[src/rtl/card_mem_pkg.sv]
// -----------------------------------------------------------------------------
// card_mem_pkg
//
// Purpose : Shared definitions for every module that operates on the 1024x32
//           card RAM (allocator, list walkers, free_card_list, ...).
//           Holds the default RAM geometry, the card word field layout, a
//           card-word typedef, and the state encoding of the free-list walker.
//
// Card word layout:
//   [31]    USED    - set by the allocator, cleared when the node is freed
//   [30:16] unused
//   [15:12] value
//   [11:10] suit
//   [9:0]   next    - pointer to the next node, 0 terminates the list
//
// Address 0 is never handed out by the allocator, so it doubles as the
// null pointer.
// -----------------------------------------------------------------------------
package card_mem_pkg;

    // Default RAM geometry.
    localparam int CARD_ADDR_W = 10;
    localparam int CARD_DATA_W = 32;

    // Allocation flag and null pointer.
    localparam int                     USED_BIT  = 31;
    localparam logic [CARD_ADDR_W-1:0] NULL_ADDR = '0;

    // Field ranges.
    localparam int VALUE_MSB = 15;
    localparam int VALUE_LSB = 12;
    localparam int SUIT_MSB  = 11;
    localparam int SUIT_LSB  = 10;
    localparam int NEXT_MSB  = 9;
    localparam int NEXT_LSB  = 0;

    // One card word, field by field.
    typedef struct packed {
        logic        used;
        logic [14:0] rsvd;
        logic [3:0]  value;
        logic [1:0]  suit;
        logic [9:0]  next;
    } card_word_t;

    // Free-list walker states.
    typedef enum logic [1:0] {
        FCL_IDLE = 2'd0,
        FCL_RD   = 2'd1,
        FCL_WR   = 2'd2,
        FCL_DONE = 2'd3
    } fcl_state_e;

    // Release a card word while keeping its payload intact.
    function automatic card_word_t card_release(input card_word_t w);
        card_word_t r;
        r      = w;
        r.used = 1'b0;
        return r;
    endfunction

endpackage

[src/rtl/free_card_list.sv]
// -----------------------------------------------------------------------------
// free_card_list
//
// Purpose : Returns a linked list of card blocks to the free pool. Starting at
//           head_addr it walks the next pointers, clearing the USED bit of
//           every node, counts the nodes freed and flags a node found already
//           free (double free, or a cyclic list revisiting a cleared node).
//
// Configuration macro:
//   FREE_CARD_LIST_SCRUB_EN  defined   -> a freed word is written as all zeros
//                            undefined -> a freed word keeps every field except
//                                         USED ({1'b0, ram_q[30:0]})
//
// Ports:
//   clock        in   single clock
//   resetn       in   asynchronous active-low reset
//   start        in   request to free the list at head_addr (sampled in IDLE)
//   head_addr    in   first node of the list, 0 = empty list
//   busy         out  high from the cycle after acceptance through done
//   done         out  one-cycle completion pulse
//   error        out  a node was already free; held until the next start
//   freed_count  out  nodes freed by the last operation; held until next start
//   ram_address  out  RAM address (combinational from state and cur)
//   ram_data     out  RAM write data
//   ram_wren     out  RAM write enable
//   ram_q        in   RAM read data, valid the cycle after its address
//   dbg_state    out  current walker state (fcl_state_e encoding)
//
// Handshake: start/busy is a request/acknowledge pair. start is accepted on
// any rising edge where the walker is in IDLE (busy low and done low); the
// acceptance edge latches head_addr. While busy is high start is ignored.
// Completion is signalled by the single-cycle done pulse, after which
// error/freed_count stay stable until the next accepted start.
// -----------------------------------------------------------------------------
module free_card_list
    import card_mem_pkg::*;
#(
    parameter int ADDR_W = CARD_ADDR_W,
    parameter int DATA_W = CARD_DATA_W
) (
    input  logic              clock,
    input  logic              resetn,
    input  logic              start,
    input  logic [ADDR_W-1:0] head_addr,
    output logic              busy,
    output logic              done,
    output logic              error,
    output logic [ADDR_W-1:0] freed_count,
    output logic [ADDR_W-1:0] ram_address,
    output logic [DATA_W-1:0] ram_data,
    output logic              ram_wren,
    input  logic [DATA_W-1:0] ram_q,
    output logic [1:0]        dbg_state
);

    // USED is always the top bit of the word; next is the low ADDR_W bits.
    localparam int W_USED = DATA_W - 1;

    // -------------------------------------------------------------------------
    // Registers
    // -------------------------------------------------------------------------
    fcl_state_e        r_state;
    logic [ADDR_W-1:0] r_cur;
    logic [ADDR_W-1:0] r_freed_count;
    logic              r_error;

    // -------------------------------------------------------------------------
    // Wires
    // -------------------------------------------------------------------------
    fcl_state_e        w_next_state;
    logic              w_used;
    logic [ADDR_W-1:0] w_next_ptr;
    logic              w_last_node;
    logic              w_head_null;
    logic [DATA_W-1:0] w_freed_word;
    logic              w_accept;
    logic              w_free_node;

    // Node decode: only meaningful in WR, where ram_q holds the node at r_cur.
    assign w_used      = ram_q[W_USED];
    assign w_next_ptr  = ram_q[ADDR_W-1:0];
    assign w_last_node = (w_next_ptr == ADDR_W'(NULL_ADDR));
    assign w_head_null = (head_addr == ADDR_W'(NULL_ADDR));

    assign w_accept    = (r_state == FCL_IDLE) && start;
    assign w_free_node = (r_state == FCL_WR) && w_used;

`ifdef FREE_CARD_LIST_SCRUB_EN
    // Scrub mode erases the whole word, so the payload bits of ram_q are
    // never consumed here.
    logic w_unused_q;
    assign w_unused_q   = ^ram_q;
    assign w_freed_word = '0;
`else
    assign w_freed_word = {1'b0, ram_q[W_USED-1:0]};
`endif

    // -------------------------------------------------------------------------
    // State register
    // -------------------------------------------------------------------------
    always_ff @(posedge clock or negedge resetn) begin
        if (!resetn) begin
            r_state <= FCL_IDLE;
        end else begin
            r_state <= w_next_state;
        end
    end

    // -------------------------------------------------------------------------
    // Next state and RAM port decode
    // -------------------------------------------------------------------------
    always_comb begin
        w_next_state = r_state;
        busy         = 1'b0;
        done         = 1'b0;
        ram_address  = '0;
        ram_data     = '0;
        ram_wren     = 1'b0;

        case (r_state)
            FCL_IDLE: begin
                if (start) begin
                    // An empty list completes without touching the RAM.
                    w_next_state = w_head_null ? FCL_DONE : FCL_RD;
                end
            end

            FCL_RD: begin
                // Present the node address; the RAM registers it, so the
                // word appears on ram_q during the following WR cycle.
                busy         = 1'b1;
                ram_address  = r_cur;
                w_next_state = FCL_WR;
            end

            FCL_WR: begin
                busy        = 1'b1;
                ram_address = r_cur;
                if (w_used) begin
                    ram_wren     = 1'b1;
                    ram_data     = w_freed_word;
                    w_next_state = w_last_node ? FCL_DONE : FCL_RD;
                end else begin
                    // Already free: either a double free or the walk has come
                    // back round to a node it cleared earlier in this list.
                    w_next_state = FCL_DONE;
                end
            end

            FCL_DONE: begin
                busy         = 1'b1;
                done         = 1'b1;
                w_next_state = FCL_IDLE;
            end

            default: begin
                w_next_state = FCL_IDLE;
            end
        endcase
    end

    // -------------------------------------------------------------------------
    // Datapath: current node pointer, freed counter, error flag
    // -------------------------------------------------------------------------
    always_ff @(posedge clock or negedge resetn) begin
        if (!resetn) begin
            r_cur         <= '0;
            r_freed_count <= '0;
            r_error       <= 1'b0;
        end else if (w_accept) begin
            r_cur         <= head_addr;
            r_freed_count <= '0;
            r_error       <= 1'b0;
        end else if (w_free_node) begin
            r_cur         <= w_next_ptr;
            // Wraps modulo 2^ADDR_W; a legal list never reaches the wrap.
            r_freed_count <= r_freed_count + ADDR_W'(1);
        end else if ((r_state == FCL_WR) && !w_used) begin
            r_error       <= 1'b1;
        end
    end

    assign error       = r_error;
    assign freed_count = r_freed_count;
    assign dbg_state   = r_state;

endmodule
[config.mk]
export PLATFORM = asap7
export DESIGN_NAME = free_card_list
export DESIGN_NICKNAME = d
export VERILOG_FILES = /design/src/rtl/card_mem_pkg.sv /design/src/rtl/free_card_list.sv
export SDC_FILE = /design/constraint.sdc
export NUM_CORES = 1
export LEC_CHECK = 0
export BUFFER_PORTS_ARGS = -buffer_cell BUFx4_ASAP7_75t_R
export CORE_MARGIN = 0.75
export CORE_UTILIZATION = 48
export CORNER = BC
export DETAILED_ROUTE_END_ITERATION = 16
export PLACE_DENSITY = 0.85
export SYNTH_ARGS = -nofsm -noshare
export SYNTH_HDL_FRONTEND = slang
export SYNTH_SLANG_ARGS = --single-unit
[constraint.sdc]
# times in ps, capacitances in fF
create_clock -name clock -period 360 [get_ports clock]
set_input_delay 18 -clock clock [delete_from_list [all_inputs] [get_ports clock]]
set_output_delay 18 -clock clock [all_outputs]
set_load 1 [all_outputs]
### Word level (Yosys, flattened, before mapping)

Index checks and enable logic that the tools add are counted.

* word-level logic and storage cells: 41
* input bits: 45
* register bits: 23
* output and inout port bits: 58

* $add $sub $neg: 1
* reductions and logical operators: 12
* equal/unequal tests: 5
* multiplexer cells: 19

Operators by type and width (count)
* 31-bit two-way mux: 2
* 10-bit two-way mux: 5
* 10-bit zero test: 2
* 10-bit by 1-bit adder with 10-bit output, second input constant: 1
* 2-bit two-way mux: 4
* 2-bit case mux with 4 select lines: 1
* 1-bit two-way mux: 7
* 2-bit equality test, second input constant: 2
* 2-bit inequality test, second input constant: 2
* 2-bit nonzero test: 2
* 1-bit logical AND: 3
* 3-bit OR reduction: 1
* 2-bit by 1-bit equality test with 1-bit output, second input constant: 1
* 2-bit zero test: 1
* 2-bit AND reduction: 1
* 2-bit OR reduction: 1
* 1-bit zero test: 1

### Longest topological paths before layout

Gate-level depths: netlist (run 1).

* depth after elaboration: 5
* gate-level depth with buffers: 6
* depth with buffers taken out: 4

### Worst setup path after synthesis (run 1)

OpenSTA, ideal clock, no wires.

* path kind: reg-to-reg
* from: reg r_freed_count[3] (netlist: freed_count[3])
* to: reg r_freed_count[7] (netlist: freed_count[7])
* library setup time: 15.0 ps
* data arrival time: 162.6 ps
* path buffers: 1
* period minus slack after synthesis: 177.6 ps
* data required time: 345.0 ps
* cell stages (with the launch flop): 6
* slack: 182.4 ps
* path through: DFFASRHQNx1 -> OR4x1 -> OR5x1 -> BUFx6f -> OR4x1 -> NAND2x1

* longest elaborated chain between the ends: 3

Ends and longest elaborated chain
* start, declared: line free_card_list.sv:64 `logic [ADDR_W-1:0] r_freed_count;`
* start signal, assigned: line free_card_list.sv:177 `r_freed_count <= r_freed_count + ADDR_W'(1);`
* 10-bit by 1-bit adder with 10-bit output: line free_card_list.sv:177
* 10-bit two-way mux: line free_card_list.sv:174 `end else if (w_free_node) begin`
* 10-bit two-way mux: line free_card_list.sv:170 `end else if (w_accept) begin`

Every way passes these cells. The select of a mux whose other input is x is not followed.
A chain may end at the register's enable or synchronous reset.

### Worst setup path after layout (run 1)

* from: reg r_state[1] (netlist: dbg_state[1])
* to: out ram_data[5]

* longest elaborated chain between the ends: 2

Ends and longest elaborated chain
* start, declared: line free_card_list.sv:62 `fcl_state_e r_state;`
* start signal, assigned: line free_card_list.sv:105 `r_state <= w_next_state;`
* 2-bit equality test: line free_card_list.sv:120 `case (r_state)`
* 31-bit two-way mux: line free_card_list.sv:120
* end, declared: line free_card_list.sv:50 `output logic [DATA_W-1:0] ram_data,`

Every way passes these cells.

==> metrics.log, run 1 <==
INFO  metric outcome = finished, final reports clean
INFO  metric yosysWarnings = 1
INFO  metric die-height = 8.19 um
INFO  metric synth.cell_area = 21.5 um^2
INFO  metric standard_cell_with_the_maximum_stage_delay_on_the_critical_path = DFFASRHQNx1_ASAP7_75t_R
INFO  metric use_m4 = 3.94%
INFO  metric wl_per_cell = 1.75 um
INFO  metric dr.pass1.iters = 4
INFO  metric cts.sinks = 23
INFO  metric fin_util = 79.7%
INFO  metric diodes = 0
INFO  metric aggregate_routed_wire_length = 589 um
INFO  metric crit_buf_inv = 2
INFO  metric place_congestion = 0.557
INFO  metric synth_seq_cells = 23
INFO  metric num_rows = 24
INFO  metric critPathKind = flip-flop to output pin
INFO  metric final-max-slew-violation-count = 0
INFO  metric placedCellCount = 326
INFO  metric required = 342 ps
INFO  metric tritoncts = built
INFO  metric max-clock-path-buffers = 2
INFO  metric finalPower = 0.475 mW
INFO  metric worst_slew_pin_tran = 75.8 ps
INFO  metric max_cap_violations = 0
INFO  metric antenna_left = 0
INFO  metric area_growth_syn_to_layout = 59.7%
INFO  metric min_path_type = input pin to flip-flop
INFO  metric setup_total_negative_slack = 0 ps
INFO  metric cp_slowest_stage_delay = 72 ps
INFO  metric m2_use_gr = 21.3%
INFO  metric port_buffers = 101
INFO  metric final_layout_size_suffix_gt1_share = 56.7%
INFO  metric num_vias = 2022
INFO  metric place_ws = 165 ps
INFO  metric top_level_ports = 103
INFO  metric cp-end-kind = output pin
INFO  metric max_freq = 4290 MHz
INFO  metric clkLatencyLatePin = 37 ps
INFO  metric initial_core_util = 49.9%
INFO  metric worst_slack = 127 ps
INFO  metric synth_compound_gate_area_share = 14.5%
INFO  metric drt_iter0_drc = 79
INFO  metric finalWorstPathRequiredPeriod = 233 ps
INFO  metric ctsRootBufferMaster = BUFx2_ASAP7_75t_R
INFO  metric report.final.hold_viol_count = 0
INFO  metric layout.area.seq = 8.72 um^2
INFO  metric synth_cells = 163
INFO  metric floorplan_core_area = 43.0 um^2
INFO  metric dp_hpwl = 485 um
INFO  metric post_drt_via_cell_ratio = 6.00
INFO  metric clock_tree.htree_level_count = 1
INFO  metric fillCellCount = 244
INFO  metric slew_headroom = 76.3%
INFO  metric power.density = 13800 mW/mm^2
INFO  metric syn-mean-instance-area = 0.132 um^2
INFO  metric grt_most_used_layer = M3
INFO  metric fin_crit_sh = 64.7%
INFO  metric worst_clock_skew = 3.83 ps
INFO  metric multiInputGateArea = 10.7 um^2
INFO  metric worst-endpoint-arrival = 215 ps
INFO  metric synth-seq-area-share = 40.6%
INFO  metric grt_setup_unrepaired = false
INFO  metric detail_route.drc_violations = 0
INFO  metric power.leakage = 19.9 nW
INFO  metric dpl_cell_area = 33.4 um^2
INFO  metric adder_cell_share_of_the_synthesized_area = 0%
INFO  metric yosys.cell_types.count = 26
INFO  metric crit_family = flip-flops
INFO  metric synth_xor_xnor_area_share = 2.99%
INFO  metric finish.net_count = 335
INFO  metric worstPathCellList = INVx3, AND3x4, AND2x2, BUFx4
INFO  metric finalSetupViolCount = 0
INFO  metric cts_inserted_buffers = 3
INFO  metric number_of_global_route_vias_before_repair = 2028
INFO  metric largest_family_of_logic_cells_by_synthesized_area = simple AND/OR/NAND/NOR gates
INFO  metric hold_ws = 1.01 ps
INFO  metric grt_first_pass_wirelength = 925 um
INFO  metric grt.total_usage = 10.9%
INFO  metric finalNonFillerCells = 337
INFO  metric ir_worst_vdd = 3.86 mV
INFO  metric floorplan.die_area = 67.1 um^2
INFO  metric cts_setup_buffers = 0
INFO  metric startpoint_type = flip-flop
INFO  metric grt_use_m3 = 22.7%
INFO  metric global_route.overflow_total = 0
INFO  metric floorplan.die.width = 8.19 um
INFO  metric grt_max_degree = 36
INFO  metric crit_fanout = 35
INFO  metric post-route-cell-area = 34.3 um^2
INFO  metric clk_pin_slew_worst_paths = 31 ps
INFO  metric synth-simple-area-share = 32.2%
-- logic make-up (layout without fill, tap and decap cells) --
family,after synthesis,after routing
flops,23,23
buf+inv,34,138
xor+xnor,4,4
compound gates,25,25
simple gates,75,75
other cells,2,24
-- registers in the layout, indices dropped and copies added (netlist names) --
register / flops
r_cur: 10
dbg_state: 2
freed_count: 10
error: 1
-- per-layer routing --
layer / share of wire (%) / wire, um
M3: 49 / 286
M7: 0 / 0
M4: 11 / 66
M2: 31 / 182
M5: 9.0 / 53
M6: 0 / 0
-- repair_timing --
action | 4_1_cts | 5_1_grt
endpoints found under the hold margin | 23 | 5
hold buffers | 2 | 5
resized for setup | 0 | 0
-- path summary, 6_finish.rpt --
kind,endpoint,cells after the start,startpoint,slack (ps)
setup / recovery,ram_data[5],4,dbg_state[1],127
hold / removal,r_cur[9],2,head_addr[9],1
setup reg to reg,freed_count[7],4,dbg_state[0],159
hold reg to reg,freed_count[4],2,freed_count[4],53
max in group asynchronous,r_cur[7],3,resetn,326
min in group asynchronous,freed_count[3],3,resetn,14
-- cell type report --
cell class                      instances  area share, %
Sequential cell                        23           25.4
Timing Repair Buffer                  108           31.5
Tie cell                               24           3.06
Tap cell                               48           4.08
Multi-Input combinational cell        104           31.1
Clock buffer                            4           1.32
Inverter                               26           3.48
-- cells in the final DEF (no fill, tap or decap), drive strengths merged, types with 5 or more instances in the layout --
cell type / synthesis / routed
AO221: 10 / 10
AND3: 5 / 5
DFFASRHQN: 23 / 23
OR5: 5 / 5
TIEHI: 1 / 23
BUF: 8 / 112
AND2: 35 / 35
INV: 26 / 26
OR4: 7 / 7
NOR2: 15 / 15
-- cells in the mapped netlist --
cell type	count	area [um^2]
INVx1_ASAP7_75t_R	24	1.05
OA21x2_ASAP7_75t_R	3	0.306
TIELOx1_ASAP7_75t_R	1	0.0437
BUFx2_ASAP7_75t_R	3	0.219
OR2x2_ASAP7_75t_R	2	0.175
AND3x1_ASAP7_75t_R	4	0.350
OR3x1_ASAP7_75t_R	3	0.262
AND2x2_ASAP7_75t_R	35	3.06
NAND2x1_ASAP7_75t_R	3	0.262
BUFx4f_ASAP7_75t_R	1	0.117
XNOR2x2_ASAP7_75t_R	4	0.642
AND3x4_ASAP7_75t_R	1	0.204
OR5x1_ASAP7_75t_R	5	0.583
DFFASRHQNx1_ASAP7_75t_R	23	8.72
BUFx3_ASAP7_75t_R	2	0.175
AO21x1_ASAP7_75t_R	2	0.175
INVx3_ASAP7_75t_R	2	0.146
AO21x2_ASAP7_75t_R	1	0.102
OAI21x1_ASAP7_75t_R	4	0.467
AOI22x1_ASAP7_75t_R	1	0.146
OA211x2_ASAP7_75t_R	4	0.467
NOR2x1_ASAP7_75t_R	15	1.31
AO221x1_ASAP7_75t_R	10	1.46
TIEHIx1_ASAP7_75t_R	1	0.0437
OR4x1_ASAP7_75t_R	7	0.714
BUFx6f_ASAP7_75t_R	2	0.292
-- report_power, final --
part / internal, mW / switching, mW
registers: 0.118 / 0.0309
clock network: 0.0303 / 0.0305
logic: 0.154 / 0.111
total: 0.303 / 0.172
No activity file was read; power rests on OpenSTA's default activity.
==> run 2, diff against run 1 <==
--- a/config.mk
+++ b/config.mk
@@ -7,10 +7,10 @@
 export LEC_CHECK = 0
 export BUFFER_PORTS_ARGS = -buffer_cell BUFx4_ASAP7_75t_R
 export CORE_MARGIN = 0.75
-export CORE_UTILIZATION = 48
+export CORE_UTILIZATION = 41
 export CORNER = BC
 export DETAILED_ROUTE_END_ITERATION = 16
-export PLACE_DENSITY = 0.85
+export PLACE_DENSITY = 0.78
 export SYNTH_ARGS = -nofsm -noshare
 export SYNTH_HDL_FRONTEND = slang
 export SYNTH_SLANG_ARGS = --single-unit
==> constraint.sdc (replaced) <==
# times in ps, capacitances in fF
create_clock -name clock -period 200 [get_ports clock]
set_input_delay 10 -clock clock [delete_from_list [all_inputs] [get_ports clock]]
set_output_delay 10 -clock clock [all_outputs]
set_load 1 [all_outputs]
==> run 2 against run 1 <==
Critical path type unchanged. Critical path depth is 1 higher. Cell area is 6.1% higher. Sequential share of layout area is 1.5 points lower. Die area is 14% higher. Global-route usage is 1.1 points lower. Wire length is 1.7% higher. Combinational power is 110% higher.
==> metrics.log, run 2 (synthesis gave the netlist of run 1 again) <==
INFO  metric cp-end-kind = output pin
INFO  metric number_of_global_route_vias_before_repair = 2101
INFO  metric top_level_ports = 103
INFO  metric ctsRootBufferMaster = BUFx2_ASAP7_75t_R
INFO  metric dp_hpwl = 480 um
INFO  metric grt_first_pass_wirelength = 959 um
INFO  metric setup_total_negative_slack = 0 ps
INFO  metric place_congestion = 0.561
INFO  metric cts_inserted_buffers = 3
INFO  metric ir_worst_vdd = 6.32 mV
INFO  metric num_vias = 2115
INFO  metric clk_pin_slew_worst_paths = 33 ps
INFO  metric port_buffers = 101
INFO  metric detail_route.drc_violations = 0
INFO  metric aggregate_routed_wire_length = 599 um
INFO  metric post-route-cell-area = 36.4 um^2
INFO  metric max_freq = 5130 MHz
INFO  metric diodes = 0
INFO  metric finalSetupViolCount = 0
INFO  metric max-clock-path-buffers = 2
INFO  metric dr.pass1.iters = 4
INFO  metric power.density = 24600 mW/mm^2
INFO  metric max_cap_violations = 0
INFO  metric wl_per_cell = 1.65 um
INFO  metric floorplan.die_area = 76.4 um^2
INFO  metric num_rows = 26
INFO  metric global_route.overflow_total = 0
INFO  metric floorplan_core_area = 50.4 um^2
INFO  metric outcome = finished, final reports clean
INFO  metric cts.sinks = 23
INFO  metric fin_util = 72.2%
INFO  metric grt_max_degree = 24
INFO  metric final-max-slew-violation-count = 0
INFO  metric antenna_left = 0
INFO  metric worst_slew_pin_tran = 74.3 ps
INFO  metric grt.total_usage = 9.82%
INFO  metric commonest_non_fill_non_tap_cell_in_the_layout = BUFx4_ASAP7_75t_R
INFO  metric clock_tree.htree_level_count = 1
INFO  metric power.leakage = 21.8 nW
INFO  metric critPathKind = flip-flop to output pin
INFO  metric post_drt_via_cell_ratio = 5.81
INFO  metric clkLatencyLatePin = 37 ps
INFO  metric mostFrequentLayoutCells = BUFx4_ASAP7_75t_R (101), AND2x2_ASAP7_75t_R (35), INVx1_ASAP7_75t_R (24), DFFASRHQNx1_ASAP7_75t_R (23), TIEHIx1_ASAP7_75t_R (23)
INFO  metric area_growth_syn_to_layout = 69.4%
INFO  metric grt_setup_unrepaired = false
INFO  metric final_layout_size_suffix_gt1_share = 59.6%
INFO  metric finalWorstPathRequiredPeriod = 195 ps
INFO  metric startpoint_type = flip-flop
INFO  metric crit_fanout = 11
INFO  metric worst-endpoint-arrival = 185 ps
INFO  metric required = 190 ps
INFO  metric dpl_cell_area = 34.4 um^2
INFO  metric min_path_type = input pin to flip-flop
INFO  metric worst_clock_skew = 3.44 ps
INFO  metric report.final.hold_viol_count = 0
INFO  metric drt_iter0_drc = 43
INFO  metric tritoncts = built
INFO  metric finish.net_count = 358
INFO  metric floorplan.die.width = 8.74 um
INFO  metric slew_headroom = 76.8%
INFO  metric initial_core_util = 42.6%
INFO  metric die-height = 8.74 um
INFO  metric fin_crit_sh = 97.4%
-- run 2: worst paths after layout --
path	cells after the start	to	slack, ps	startpoint
max in group asynchronous	3	r_cur[4]	175	resetn
min in group asynchronous	3	freed_count[2]	6	resetn
setup / recovery	5	ram_data[8]	5	dbg_state[0]
setup reg to reg	4	freed_count[7]	11	freed_count[4]
hold reg to reg	2	r_cur[8]	53	r_cur[8]
hold / removal	3	r_cur[5]	3	head_addr[5]
-- run 2: layout make-up --
cell class                      count  area (um^2)
Timing Repair Buffer              130         12.8
Clock inverter                      1       0.0875
Clock buffer                        3        0.219
Sequential cell                    23         8.72
Tap cell                           52         1.52
Tie cell                           24         1.05
Multi-Input combinational cell    105         10.9
Fill cell                         287         14.0
Inverter                           26         1.20
-- run 2: what timing repair did --
action                                  4_1_cts  5_1_grt
pin swaps                                     1        1
resized for setup                             1        1
hold endpoints to repair                     35        0
cloned                                        0        1
hold buffers                                 14        0
setup buffers                                 4        1
endpoints found under the setup margin       29       19
-- run 2: through the flow --
step	instances	setup slack (ps)	power, mW	hold WS [ps]
floorplan	185	22.4	0.549	-6.90
global placement	340	18.2	0.769	19.1
detailed placement	340	14.7	0.773	19.2
CTS	362	0.381	0.881	3.06
global route	364	0.165	0.933	1.56
finish	364	5.12	0.895	2.62
-- run 2: where the power goes --
part	total [mW]	internal [mW]	switching (mW)
clock network	0.0826	0.0241	0.0586
logic	0.559	0.327	0.232
registers	0.254	0.213	0.0404
-- run 2: worst max-delay path, stage by stage (launching register included) --
cell and delay (ps):
DFFASRHQNx1_ASAP7_75t_R 50, BUFx3_ASAP7_75t_R 18, AND3x4_ASAP7_75t_R 26, BUFx6f_ASAP7_75t_R 18, AND2x2_ASAP7_75t_R 17, BUFx4_ASAP7_75t_R 18
-- run 2: layer usage --
layer | wire length [um] | GRT usage (%) | vias to the layer above
M7 | 0 | 0 | -
M6 | 0 | 0 | 0
M5 | 57 | 5.52 | 0
M4 | 59 | 3.86 | 79
M3 | 281 | 19.5 | 175
M2 | 199 | 19.4 | 1048
M1 | - | - | 813
